<file path="config.mk">
export PLATFORM = asap7
export DESIGN_NAME = hazard_ctrl
export DESIGN_NICKNAME = d
export VERILOG_FILES = /design/src/rtl/hazard_ctrl.sv
export SDC_FILE = /design/constraint.sdc
export NUM_CORES = 1
export LEC_CHECK = 0
export ABC_CLOCK_PERIOD_IN_PS = 260
export BUFFER_PORTS_ARGS = -buffer_cell BUFx2_ASAP7_75t_R
export CAP_MARGIN = 30
export CORE_MARGIN = 1
export CORE_UTILIZATION = 46
export CORNER = BC
export DETAILED_ROUTE_END_ITERATION = 10
export PLACE_DENSITY = 0.76
export SYNTH_ARGS = -nofsm -noshare
export SYNTH_HDL_FRONTEND = slang
export SYNTH_SLANG_ARGS = --single-unit
</file>
<file path="constraint.sdc">
# times in ps, capacitances in fF
create_clock -name CLK -period 260 [get_ports CLK]
set_input_delay 52 -clock CLK [delete_from_list [all_inputs] [get_ports CLK]]
set_output_delay 52 -clock CLK [all_outputs]
set_load 2 [all_outputs]
</file>
<file path="src/rtl/hazard_ctrl.sv">
// Pipeline hazard controller: load-use bubbles, data-memory wait freezes,
// control-transfer flushes and sticky halt for the 5-stage core.
module hazard_ctrl #(
  parameter int unsigned LOAD_BUBBLES = 1,
  parameter int unsigned CNT_W        = 16
) (
  input  logic             CLK,
  input  logic             nRST,
  input  logic             ihit,
  input  logic             dhit,
  input  logic [4:0]       id_rs,
  input  logic [4:0]       id_rt,
  input  logic             id_uses_rt,
  input  logic             ex_dREN,
  input  logic             ex_RegWr,
  input  logic [4:0]       ex_wsel,
  input  logic             ex_xfer,
  input  logic             mem_dREN,
  input  logic             mem_dWEN,
  input  logic             mem_halt,
  output logic             pc_en,
  output logic             ifid_pause,
  output logic             ifid_flush,
  output logic             idex_dopause,
  output logic             idex_doflush,
  output logic             exmem_pause,
  output logic             halt,
  output logic [CNT_W-1:0] stall_cnt
);

  localparam int unsigned BW = 2;

  typedef enum logic [1:0] {RUN, BUBBLE, MEMWAIT, HALTED} state_t;

  state_t        state, state_n;
  logic [BW-1:0] bcnt, bcnt_n;
  logic          memwait, loaduse;

  assign memwait = (mem_dREN | mem_dWEN) & ~dhit;
  assign loaduse = ex_dREN & ex_RegWr & (ex_wsel != 5'd0) &
                   ((ex_wsel == id_rs) | (id_uses_rt & (ex_wsel == id_rt)));

  // State, bubble counter and registered halt flag
  always_ff @(posedge CLK or negedge nRST) begin
    if (!nRST) begin
      state <= RUN;
      bcnt  <= '0;
      halt  <= 1'b0;
    end else begin
      state <= state_n;
      bcnt  <= bcnt_n;
      halt  <= (state_n == HALTED);
    end
  end

  // Saturating count of cycles the PC is held outside of halt
  always_ff @(posedge CLK or negedge nRST) begin
    if (!nRST) begin
      stall_cnt <= '0;
    end else if (!pc_en && (state != HALTED) && (stall_cnt != {CNT_W{1'b1}})) begin
      stall_cnt <= stall_cnt + CNT_W'(1);
    end
  end

  // Next state and pipeline controls; priority halt > memwait > xfer > load-use
  always_comb begin
    state_n      = state;
    bcnt_n       = bcnt;
    pc_en        = 1'b1;
    ifid_pause   = 1'b0;
    ifid_flush   = 1'b0;
    idex_dopause = 1'b0;
    idex_doflush = 1'b0;
    exmem_pause  = 1'b0;

    if (state == HALTED) begin
      pc_en        = 1'b0;
      ifid_pause   = 1'b1;
      idex_dopause = 1'b1;
      exmem_pause  = 1'b1;
    end else if (mem_halt && !(state == MEMWAIT && memwait)) begin
      pc_en        = 1'b0;
      ifid_pause   = 1'b1;
      idex_dopause = 1'b1;
      exmem_pause  = 1'b1;
      state_n      = HALTED;
      bcnt_n       = '0;
    end else if (memwait) begin
      pc_en        = 1'b0;
      ifid_pause   = 1'b1;
      idex_dopause = 1'b1;
      exmem_pause  = 1'b1;
      state_n      = MEMWAIT;
      bcnt_n       = '0;
    end else if (ex_xfer) begin
      // Flush squashes any dependent instruction in ID, so it beats load-use
      ifid_flush   = 1'b1;
      idex_doflush = 1'b1;
      state_n      = RUN;
      bcnt_n       = '0;
    end else if (state == BUBBLE) begin
      pc_en        = 1'b0;
      ifid_pause   = 1'b1;
      idex_doflush = 1'b1;
      if (ihit) begin
        if ((32'(bcnt) + 32'd1) >= LOAD_BUBBLES) begin
          state_n = RUN;
          bcnt_n  = '0;
        end else begin
          bcnt_n  = bcnt + BW'(1);
        end
      end
    end else if (loaduse) begin
      pc_en        = 1'b0;
      ifid_pause   = 1'b1;
      idex_doflush = 1'b1;
      state_n      = RUN;
      if (ihit && (LOAD_BUBBLES > 1)) begin
        state_n = BUBBLE;
        bcnt_n  = BW'(1);
      end
    end else begin
      state_n = RUN;
    end
  end

endmodule

</file>
==> impl_metrics.json, run 1 <==
{
  "status": "finished, final reports clean",
  "via_count": 1338,
  "worstReg2RegStart": "stall_cnt[3]",
  "yosys_warnings": 1,
  "power_frac_comb_pct": 48.6,
  "final_max_slew_viol_count": 0,
  "h-tree-depth": 1,
  "start_util_pct": 48.6,
  "seqCellArea_sq_um": 7.20,
  "cp_slowest_cell": "DFFASRHQNx1",
  "core_area_sq_um": 36.9,
  "total_power_mw": 0.557,
  "min_period_ps": 258,
  "yosysSeqAreaShare_pct": 40.2,
  "pre_cts_ws_ps": -9.62,
  "synth.distinct_cells": 28,
  "io_buffers": 48,
  "rrSetupSlack_ps": 2,
  "ant_nets": 0,
  "critPathBufInv": 0,
  "yosysMostFrequentCell": "INVx1",
  "finalHoldViolCount": 0,
  "firstDrtPassIters": 2,
  "clockBufferDepth": 2,
  "r2r_cells": 7,
  "drv_cap": 0,
  "ios": 49,
  "worstPathCellList": "OR5x1 -> OR5x1 -> OR4x2 -> OR4x2 -> NOR2x2 -> OR3x4 -> XNOR2x2",
  "reg2reg_to": "stall_cnt[12]",
  "synth_top_area_cell": "DFFASRHQNx1",
  "p_clk_share_pct": 13.7,
  "hold_class": "in2async",
  "clk_pin_slew_ps": 25,
  "yosys.area_share.simple_pct": 21.4,
  "synthXorXnorAreaFrac_pct": 21.4,
  "fin_nets": 227,
  "cts_made_buffers": 3,
  "syn_area_sq_um": 17.9,
  "syn_inst": 122,
  "gr-total-overflow": 0,
  "critPathArrivalTime_ps": 279,
  "die_area_sq_um": 67.9,
  "drc": 0,
  "synth_compound_area_share_pct": 8.78,
  "clockRootBuffer": "BUFx2",
  "n_antenna_cell": 0,
  "power_density_nw_per_um2": 22500,
  "die_height_microns": 8.24,
  "avgSynthCellArea_sq_um": 0.147,
  "fillers": 200,
  "cts_tree": "done",
  "switching_share_pct": 35.5,
  "placed_cells": 235,
  "crit_fanout": 7,
  "postLayoutCellArea_sq_um": 24.7,
  "cts.sinks": 19,
  "drive_gt1_share_pct": 51.5,
  "p_int_mw": 0.359,
  "wirelength_microns": 348,
  "dp_hpwl_microns": 284,
  "synth_area_leaders": "DFFASRHQNx1, XNOR2x2, XNOR2x1",
  "grt_max_degree": 20,
  "peakVddDrop_uv": 7610,
  "synth_top_flop_cell": "DFFASRHQNx1",
  "track_usage_pct": 6.90,
  "placed_area_sq_um": 23.8,
  "period_share_pct": 99.0,
  "tightestPinTransition_ps": 61.3,
  "async_flop_share_pct": 100,
  "start_kind": "flip-flop",
  "grt_pass1_vias": 1428,
  "area_growth_pct": 37.9,
  "worst_slack_ps": 2.48,
  "synth_comb_area_leader": "XOR/XNOR gates",
  "pwr-share-seq_pct": 37.7,
  "crit_type": "reg2reg",
  "fin_cells": 244,
  "crit_path_max_incr_delay_ps": 46,
  "dieWidth_microns": 8.24,
  "skew_ps": 3.32,
  "ys_ff_latch": 19,
  "whs_ps": 22.5,
  "clock.fmax_mhz": 3880,
  "cp-end-kind": "flip-flop",
  "p_leak_nw": 15.4,
  "via_per_inst": 5.48,
  "worstPathRequired_ps": 281,
  "synth_top_area_share_pct": 40.2,
  "wl_per_cell_microns": 1.43,
  "cpLargestDelayFamily": "simple AND/OR/NAND/NOR gates",
  "finalSetupViolCount": 0,
  "synth_common_cells": "INVx1, DFFASRHQNx1, XNOR2x2",
  "synth_adder_area_share_pct": 0,
  "drt_iter0_drc": 28,
  "slew_headroom_pct": 80.9,
  "fp-row-count": 22,
  "multi_input_area_sq_um": 9.39,
  "gp_congestion": 0.523,
  "clkLatencyLatePin_ps": 34,
  "p_sw_mw": 0.198,
  "grt_pass1_wl_microns": 594
}
==> kinds of logic (layout without fill, tap and decap cells) <==
logic type / Yosys count / in the layout
AO/OA/AOI/OAI: 15 / 15
XOR/XNOR: 23 / 23
buffers and inverters: 29 / 88
flip-flops: 19 / 19
other: 1 / 19
AND/OR/NAND/NOR: 35 / 36
==> cells in the final DEF (no fill, tap or decap), types with 2 or more instances in the layout <==
| cell type | instances |
|---|---|
| BUFx2 | 51 |
| INVx1 | 26 |
| DFFASRHQNx1 | 19 |
| TIEHIx1 | 19 |
| XNOR2x2 | 13 |
| XNOR2x1 | 10 |
| BUFx3 | 9 |
| AO21x1 | 5 |
| OR4x2 | 5 |
| OR3x4 | 5 |
| OR3x2 | 5 |
| OA21x2 | 4 |
| OR5x1 | 4 |
| OAI21x1 | 3 |
| NOR2x2 | 3 |
| NOR2x1 | 2 |
| OA211x2 | 2 |
| AND2x2 | 2 |
| AND3x1 | 2 |
| OR4x1 | 2 |
==> metrics by stage <==
| step | utilization (%) | TNS (ps) |
|---|---|---|
| 4_1_cts | 66.6 | -8.73 |
| 3_3_place_gp | 64.5 | -18.4 |
| 6_report | 67.0 | 0 |
| 2_1_floorplan | - | -191 |
| 5_1_grt | 67.0 | -0.970 |
| 3_5_place_dp | 64.5 | -57.9 |
==> per-layer routing <==
metal	global-route usage [%]	routed length (microns)
M4	2.64	32
M6	0	0
M7	0	0
M2	12.9	113
M3	13.5	169
M5	5.03	32
==> worst reg2reg max path, delay by kind of cell, from the launching register on <==
family,cells,stage delay (ps)
simple gates,6,179
flops,1,46
xor+xnor,1,20
==> power groups by stage <==
stage               registers, mW  logic [mW]  clock network [mW]
finish                      0.210       0.270              0.0765
global route                0.213       0.283              0.0815
CTS                         0.210       0.272              0.0779
detailed placement          0.214       0.270                   0
global placement            0.213       0.267                   0
floorplan                   0.216       0.169                   0
==> repair_timing <==
item | in CTS | in global routing
resized for setup | 1 | 0
gates cloned | 1 | 0
setup endpoints to repair | 13 | 14
hold buffers | 0 | 0
pin swaps | 5 | 3
endpoints found under the hold margin | 0 | 0
setup buffers | 2 | 2
==> registers in the layout (all words and copies together) (netlist names) <==
name	flops
stall_cnt	16
state	2
halt	1
==> how the worst max path moves through the flow <==
stage	startpoint	slack, ps	cells after the start	endpoint
floorplan	stall_cnt[0]	-18	8	stall_cnt[7]
global placement	stall_cnt[0]	-5	7	stall_cnt[8]
detailed placement	stall_cnt[0]	-10	7	stall_cnt[9]
CTS	stall_cnt[0]	-2	7	stall_cnt[9]
global route	stall_cnt[3]	-1	7	stall_cnt[12]
finish	stall_cnt[3]	2	7	stall_cnt[12]
==> layout make-up <==
class                           instances  area share [%]
Tap cell                               44            5.19
Inverter                               26            4.60
Clock buffer                            4            1.83
Sequential cell                        19            29.1
Timing Repair Buffer                   58            17.9
Tie cell                               19            3.36
Multi-Input combinational cell         74            38.0
Power figures use the tool's default switching activity.
==> inputs of run 2 (changes only) <==
--- a/config.mk
+++ b/config.mk
@@ -8,11 +8,13 @@
 export ABC_CLOCK_PERIOD_IN_PS = 260
 export BUFFER_PORTS_ARGS = -buffer_cell BUFx2_ASAP7_75t_R
 export CAP_MARGIN = 30
+export CELL_PAD_IN_SITES_DETAIL_PLACEMENT = 0
+export CELL_PAD_IN_SITES_GLOBAL_PLACEMENT = 1
 export CORE_MARGIN = 1
-export CORE_UTILIZATION = 46
+export CORE_UTILIZATION = 36
 export CORNER = BC
 export DETAILED_ROUTE_END_ITERATION = 10
-export PLACE_DENSITY = 0.76
+export PLACE_DENSITY = 0.77
 export SYNTH_ARGS = -nofsm -noshare
 export SYNTH_HDL_FRONTEND = slang
 export SYNTH_SLANG_ARGS = --single-unit
==> run 2 against run 1 <==
Clock-buffer cell count is the same. Utilization down 15 points. Routed wire length rose by 0.86%. Maximum frequency about the same. Non-clock buffer count did not move. Total power shrank 3.3%. Sequential cell count is the same. Die area increased by 21%. Combinational power rose by 1%. Hold slack improved by 0.64 ps. Via count shrank 4.2%. Critical endpoint unchanged.
==> impl_metrics.json, run 2 (same netlist as run 1, synthesis figures left out) <==
{
  "reg.largest.list": "stall_cnt x16, state x2, halt x1",
  "power_density_nw_per_um2": 21800,
  "cts_tree": "done",
  "track_usage_pct": 5.62,
  "ant_nets": 0,
  "wl_per_cell_microns": 1.40,
  "die_height_microns": 9.06,
  "drive_gt1_share_pct": 51.5,
  "start_util_pct": 37.8,
  "wirelength_microns": 351,
  "cp-end-kind": "flip-flop",
  "fp-row-count": 25,
  "finalSetupViolCount": 0,
  "drc": 0,
  "clockRootBuffer": "BUFx2",
  "crit_fanout": 7,
  "tightestPinTransition_ps": 67.6,
  "mostFrequentLayoutCells": "BUFx2, INVx1, DFFASRHQNx1, TIEHIx1, XNOR2x2",
  "final_core_util_pct": 52.1,
  "clock.fmax_mhz": 3890,
  "pre_cts_ws_ps": 0.677,
  "total_power_mw": 0.538,
  "largest_register": "stall_cnt",
  "via_count": 1282,
  "hold_class": "in2async",
  "drt_iter0_drc": 28,
  "die_area_sq_um": 82.0,
  "h-tree-depth": 1,
  "ios": 49,
  "worstPathRequired_ps": 281,
  "cts.sinks": 19,
  "area_growth_pct": 37.6,
  "dieWidth_microns": 9.06,
  "fillers": 264,
  "final_max_slew_viol_count": 0,
  "critPathArrivalTime_ps": 279,
  "core_area_sq_um": 47.4,
  "n_antenna_cell": 0,
  "layout_commonest_cell": "BUFx2",
  "grt_pass1_vias": 1326,
  "cts_made_buffers": 3,
  "crit_start": "stall_cnt[3]",
  "dp_hpwl_microns": 295,
  "via_per_inst": 5.13,
  "gr-total-overflow": 0,
  "grt_pass1_wl_microns": 579,
  "largest_register_ffs": 16,
  "period_share_pct": 99.0,
  "p_leak_nw": 14.9,
  "clockBufferDepth": 2,
  "worstReg2RegStart": "stall_cnt[3]",
  "clk_pin_slew_ps": 24,
  "drv_cap": 0,
  "slew_headroom_pct": 78.9,
  "status": "finished, final reports clean",
  "finalHoldViolCount": 0,
  "clkLatencyLatePin_ps": 34,
  "gp_congestion": 0.525,
  "firstDrtPassIters": 2,
  "start_kind": "flip-flop",
  "io_buffers": 48,
  "min_period_ps": 257,
  "placed_cells": 244,
  "fin_cells": 250,
  "skew_ps": 3.00,
  "peakVddDrop_uv": 3300,
  "fin_nets": 227,
  "rsz0062_at_grt": "yes",
  "grt_max_degree": 20,
  "worst_slack_ps": 2.62,
  "crit_type": "reg2reg"
}
==> run 2: cell type report <==
class	count	area, sq um	share of cell area [%]
multi-input combinational	74	9.39	38.0
sequential	19	7.20	29.2
timing repair buffer	58	4.37	17.7
tap	50	1.46	5.91
inverter	26	1.14	4.61
tie	19	0.831	3.37
clock buffer	4	0.292	1.18
==> run 2: timing repair <==
item,CTS,global route
hold buffers,0,0
setup buffers,0,1
resized for setup,1,0
endpoints found under the hold margin,0,0
setup endpoints to repair,4,4
cloned,1,0
==> run 2: through the flow <==
step | hold WS, ps | TNS [ps] | instance area [sq um]
final | 23.1 | 0 | 24.7
after floorplan | 35.1 | -191 | 18.7
after detailed placement | 45.3 | 0 | 24.2
after global placement | 45.9 | 0 | 24.2
after CTS | 23.0 | 0 | 24.6
after global routing | 22.9 | -3.83 | 24.7
==> run 2: worst paths after layout <==
| check | to | slack [ps] | cells after the start |
|---|---|---|---|
| worst min register to register | stall_cnt[14] | 46 | 1 |
| worst max register to register | stall_cnt[12] | 3 | 7 |
| max in group asynchronous | stall_cnt[0] | 224 | 1 |
| worst max-delay path | stall_cnt[12] | 3 | 7 |
| min in group CLK | state[0] | 40 | 3 |
| worst min-delay path | stall_cnt[3] | 23 | 1 |
==> run 2: worst max-delay path, cell delays in order, from the launching register on <==
cell	delay, ps
DFFASRHQNx1	46
OR5x1	38
OR5x1	31
OR4x2	34
OR4x2	37
NOR2x2	17
OR3x4	21
XNOR2x2	20
==> run 2: power by group <==
group	switching (mW)	total, mW	internal, mW	leakage (nW)
combinational	0.128	0.274	0.146	12.4
clock	0.0338	0.0544	0.0206	0.174
sequential	0.0357	0.210	0.174	2.35
==> run 2: metal layers <==
metal	up-vias	part of all wire, %	GRT usage [%]	wire, microns
M6	0	0	0	0
M1	517	-	-	-
M5	0	2.8	1.95	10
M4	16	12	3.21	43
M2	677	35	10.6	124
M3	72	49	11.7	173
M7	-	0	0	0
==> inputs of run 3 (changes only) <==
--- a/config.mk
+++ b/config.mk
@@ -6,7 +6,7 @@
 export NUM_CORES = 1
 export LEC_CHECK = 0
 export ABC_CLOCK_PERIOD_IN_PS = 260
-export BUFFER_PORTS_ARGS = -buffer_cell BUFx2_ASAP7_75t_R
+export BUFFER_PORTS_ARGS = -buffer_cell BUFx4_ASAP7_75t_R
 export CAP_MARGIN = 30
 export CELL_PAD_IN_SITES_DETAIL_PLACEMENT = 0
 export CELL_PAD_IN_SITES_GLOBAL_PLACEMENT = 1
==> run 3 against run 2 <==
Maximum frequency up 0.52%. Die area unchanged. Largest power group unchanged. Clock power about the same. Total power up 5.7%. Critical endpoint is now stall_cnt[2]. Utilization up 2.9 points. Register-to-register slack about the same. Hold slack worse by 3.0 ps. Sequential share of layout area down 1.5 points. Critical path depth unchanged.
==> impl_metrics.json, run 3 (same netlist as run 1, synthesis figures left out) <==
{
  "n_antenna_cell": 0,
  "area_growth_pct": 45.3,
  "hold_class": "in2async",
  "gp_congestion": 0.518,
  "layout_commonest_cell": "BUFx4",
  "worstPathCellList": "OR5x1 -> OR5x1 -> OR4x2 -> OR4x2 -> NOR2x1 -> OR4x2 -> XNOR2x1",
  "via_count": 1318,
  "total_power_mw": 0.569,
  "skew_ps": 2.74,
  "drv_cap": 0,
  "p_leak_nw": 17.0,
  "wirelength_microns": 361,
  "cp_slowest_cell": "DFFASRHQNx1",
  "critPathArrivalTime_ps": 277,
  "clock.fmax_mhz": 3910,
  "cts_tree": "done",
  "fp-row-count": 25,
  "ant_nets": 0,
  "wl_m3_microns": 182,
  "slew_headroom_pct": 85.9,
  "clk_pin_slew_ps": 23,
  "period_share_pct": 98.5,
  "grt_max_degree": 20,
  "wl_per_cell_microns": 1.45,
  "finalSetupTns_ps": 0,
  "reg.largest.list": "stall_cnt x16, state x2, halt x1",
  "clkLatencyLatePin_ps": 34,
  "die_area_sq_um": 82.0,
  "crit_top_cell": "OR4x2",
  "clockRootBuffer": "BUFx2",
  "mostFrequentLayoutCells": "BUFx4, INVx1, DFFASRHQNx1, TIEHIx1, XNOR2x2",
  "finalSetupViolCount": 0,
  "final_core_util_pct": 55.0,
  "largest_register_ffs": 16,
  "dieWidth_microns": 9.06,
  "dp_hpwl_microns": 306,
  "status": "finished, final reports clean",
  "start_util_pct": 37.8,
  "cpLargestDelayFamily": "simple AND/OR/NAND/NOR gates",
  "pre_cts_ws_ps": 1.50,
  "m2_length_microns": 120,
  "drive_gt1_share_pct": 50.8,
  "routed-wl-m4_microns": 47,
  "gr-total-overflow": 0,
  "worstPathRequired_ps": 281,
  "rsz0062_at_grt": "yes",
  "h-tree-depth": 1,
  "power_density_nw_per_um2": 21800,
  "crit_type": "reg2reg",
  "min_period_ps": 256,
  "fin_nets": 226,
  "grt_pass1_wl_microns": 627,
  "cts.sinks": 19,
  "core_area_sq_um": 47.4,
  "cts_made_buffers": 3,
  "grt_pass1_vias": 1410,
  "finalHoldViolCount": 0,
  "start_kind": "flip-flop",
  "tightestPinTransition_ps": 45.2,
  "cp-end-kind": "flip-flop",
  "via_per_inst": 5.29,
  "crit_fanout": 7,
  "firstDrtPassIters": 2,
  "drt_iter0_drc": 18,
  "peakVddDrop_uv": 3310,
  "drc": 0,
  "critPathBufInv": 0,
  "clockBufferDepth": 2,
  "ios": 49,
  "worst_slack_ps": 3.96,
  "die_height_microns": 9.06,
  "crit_path_max_incr_delay_ps": 45,
  "largest_register": "stall_cnt",
  "final_max_slew_viol_count": 0,
  "ctsHoldBuffers": 0,
  "cts_resized": 0,
  "io_buffers": 48,
  "track_usage_pct": 6.00
}
run 3: cell count changes in the layout (fill, tap and decap cells not counted), sizes merged:
cell  delta
BUF      -1
run 3: area by class of cell:
cell class | instances | area [sq um]
inverters | 26 | 1.14
well taps | 50 | 1.46
flip-flops and latches | 19 | 7.20
multi-input cells | 74 | 9.33
repair buffers | 57 | 5.80
fillers | 254 | 21.3
clock buffers | 4 | 0.292
tie cells | 19 | 0.831
run 3: worst paths after layout:
path | cells after the start | to | slack, ps | start
max | 7 | stall_cnt[2] | 4 | stall_cnt[0]
min | 1 | stall_cnt[11] | 20 | nRST
max reg2reg | 7 | stall_cnt[2] | 4 | stall_cnt[0]
min reg2reg | 1 | stall_cnt[14] | 46 | stall_cnt[14]
max in group asynchronous | 1 | stall_cnt[0] | 229 | nRST
min in group CLK | 3 | state[0] | 45 | mem_halt
run 3: through the flow:
step,instance area [sq um],hold slack [ps],cells
finish,26.1,20.2,249
detailed placement,25.5,45.2,243
global route,26.1,19.4,249
floorplan,18.7,35.1,140
CTS,26.1,20.0,249
global placement,25.5,45.0,243
run 3: power breakdown:
group | leakage, nW | internal (mW) | switching (mW)
combinational | 14.5 | 0.176 | 0.127
clock | 0.174 | 0.0206 | 0.0335
sequential | 2.35 | 0.174 | 0.0364
total | 17.0 | 0.371 | 0.197
run 3: per-layer routing:
metal	global-route usage (%)	vias up	share of wire (%)
M2	11.1	703	33
M5	1.95	0	3.0
M4	3.88	17	13
M7	0	-	0
M3	12.4	79	50
M1	-	519	-
M6	0	0	0
run 3: repair_timing:
| item | in CTS | in global routing |
|---|---|---|
| setup buffers | 1 | 0 |
| pin swaps | 0 | 3 |
| gates cloned | 1 | 0 |
| setup endpoints to repair | 4 | 11 |
| endpoints found under the hold margin | 0 | 0 |
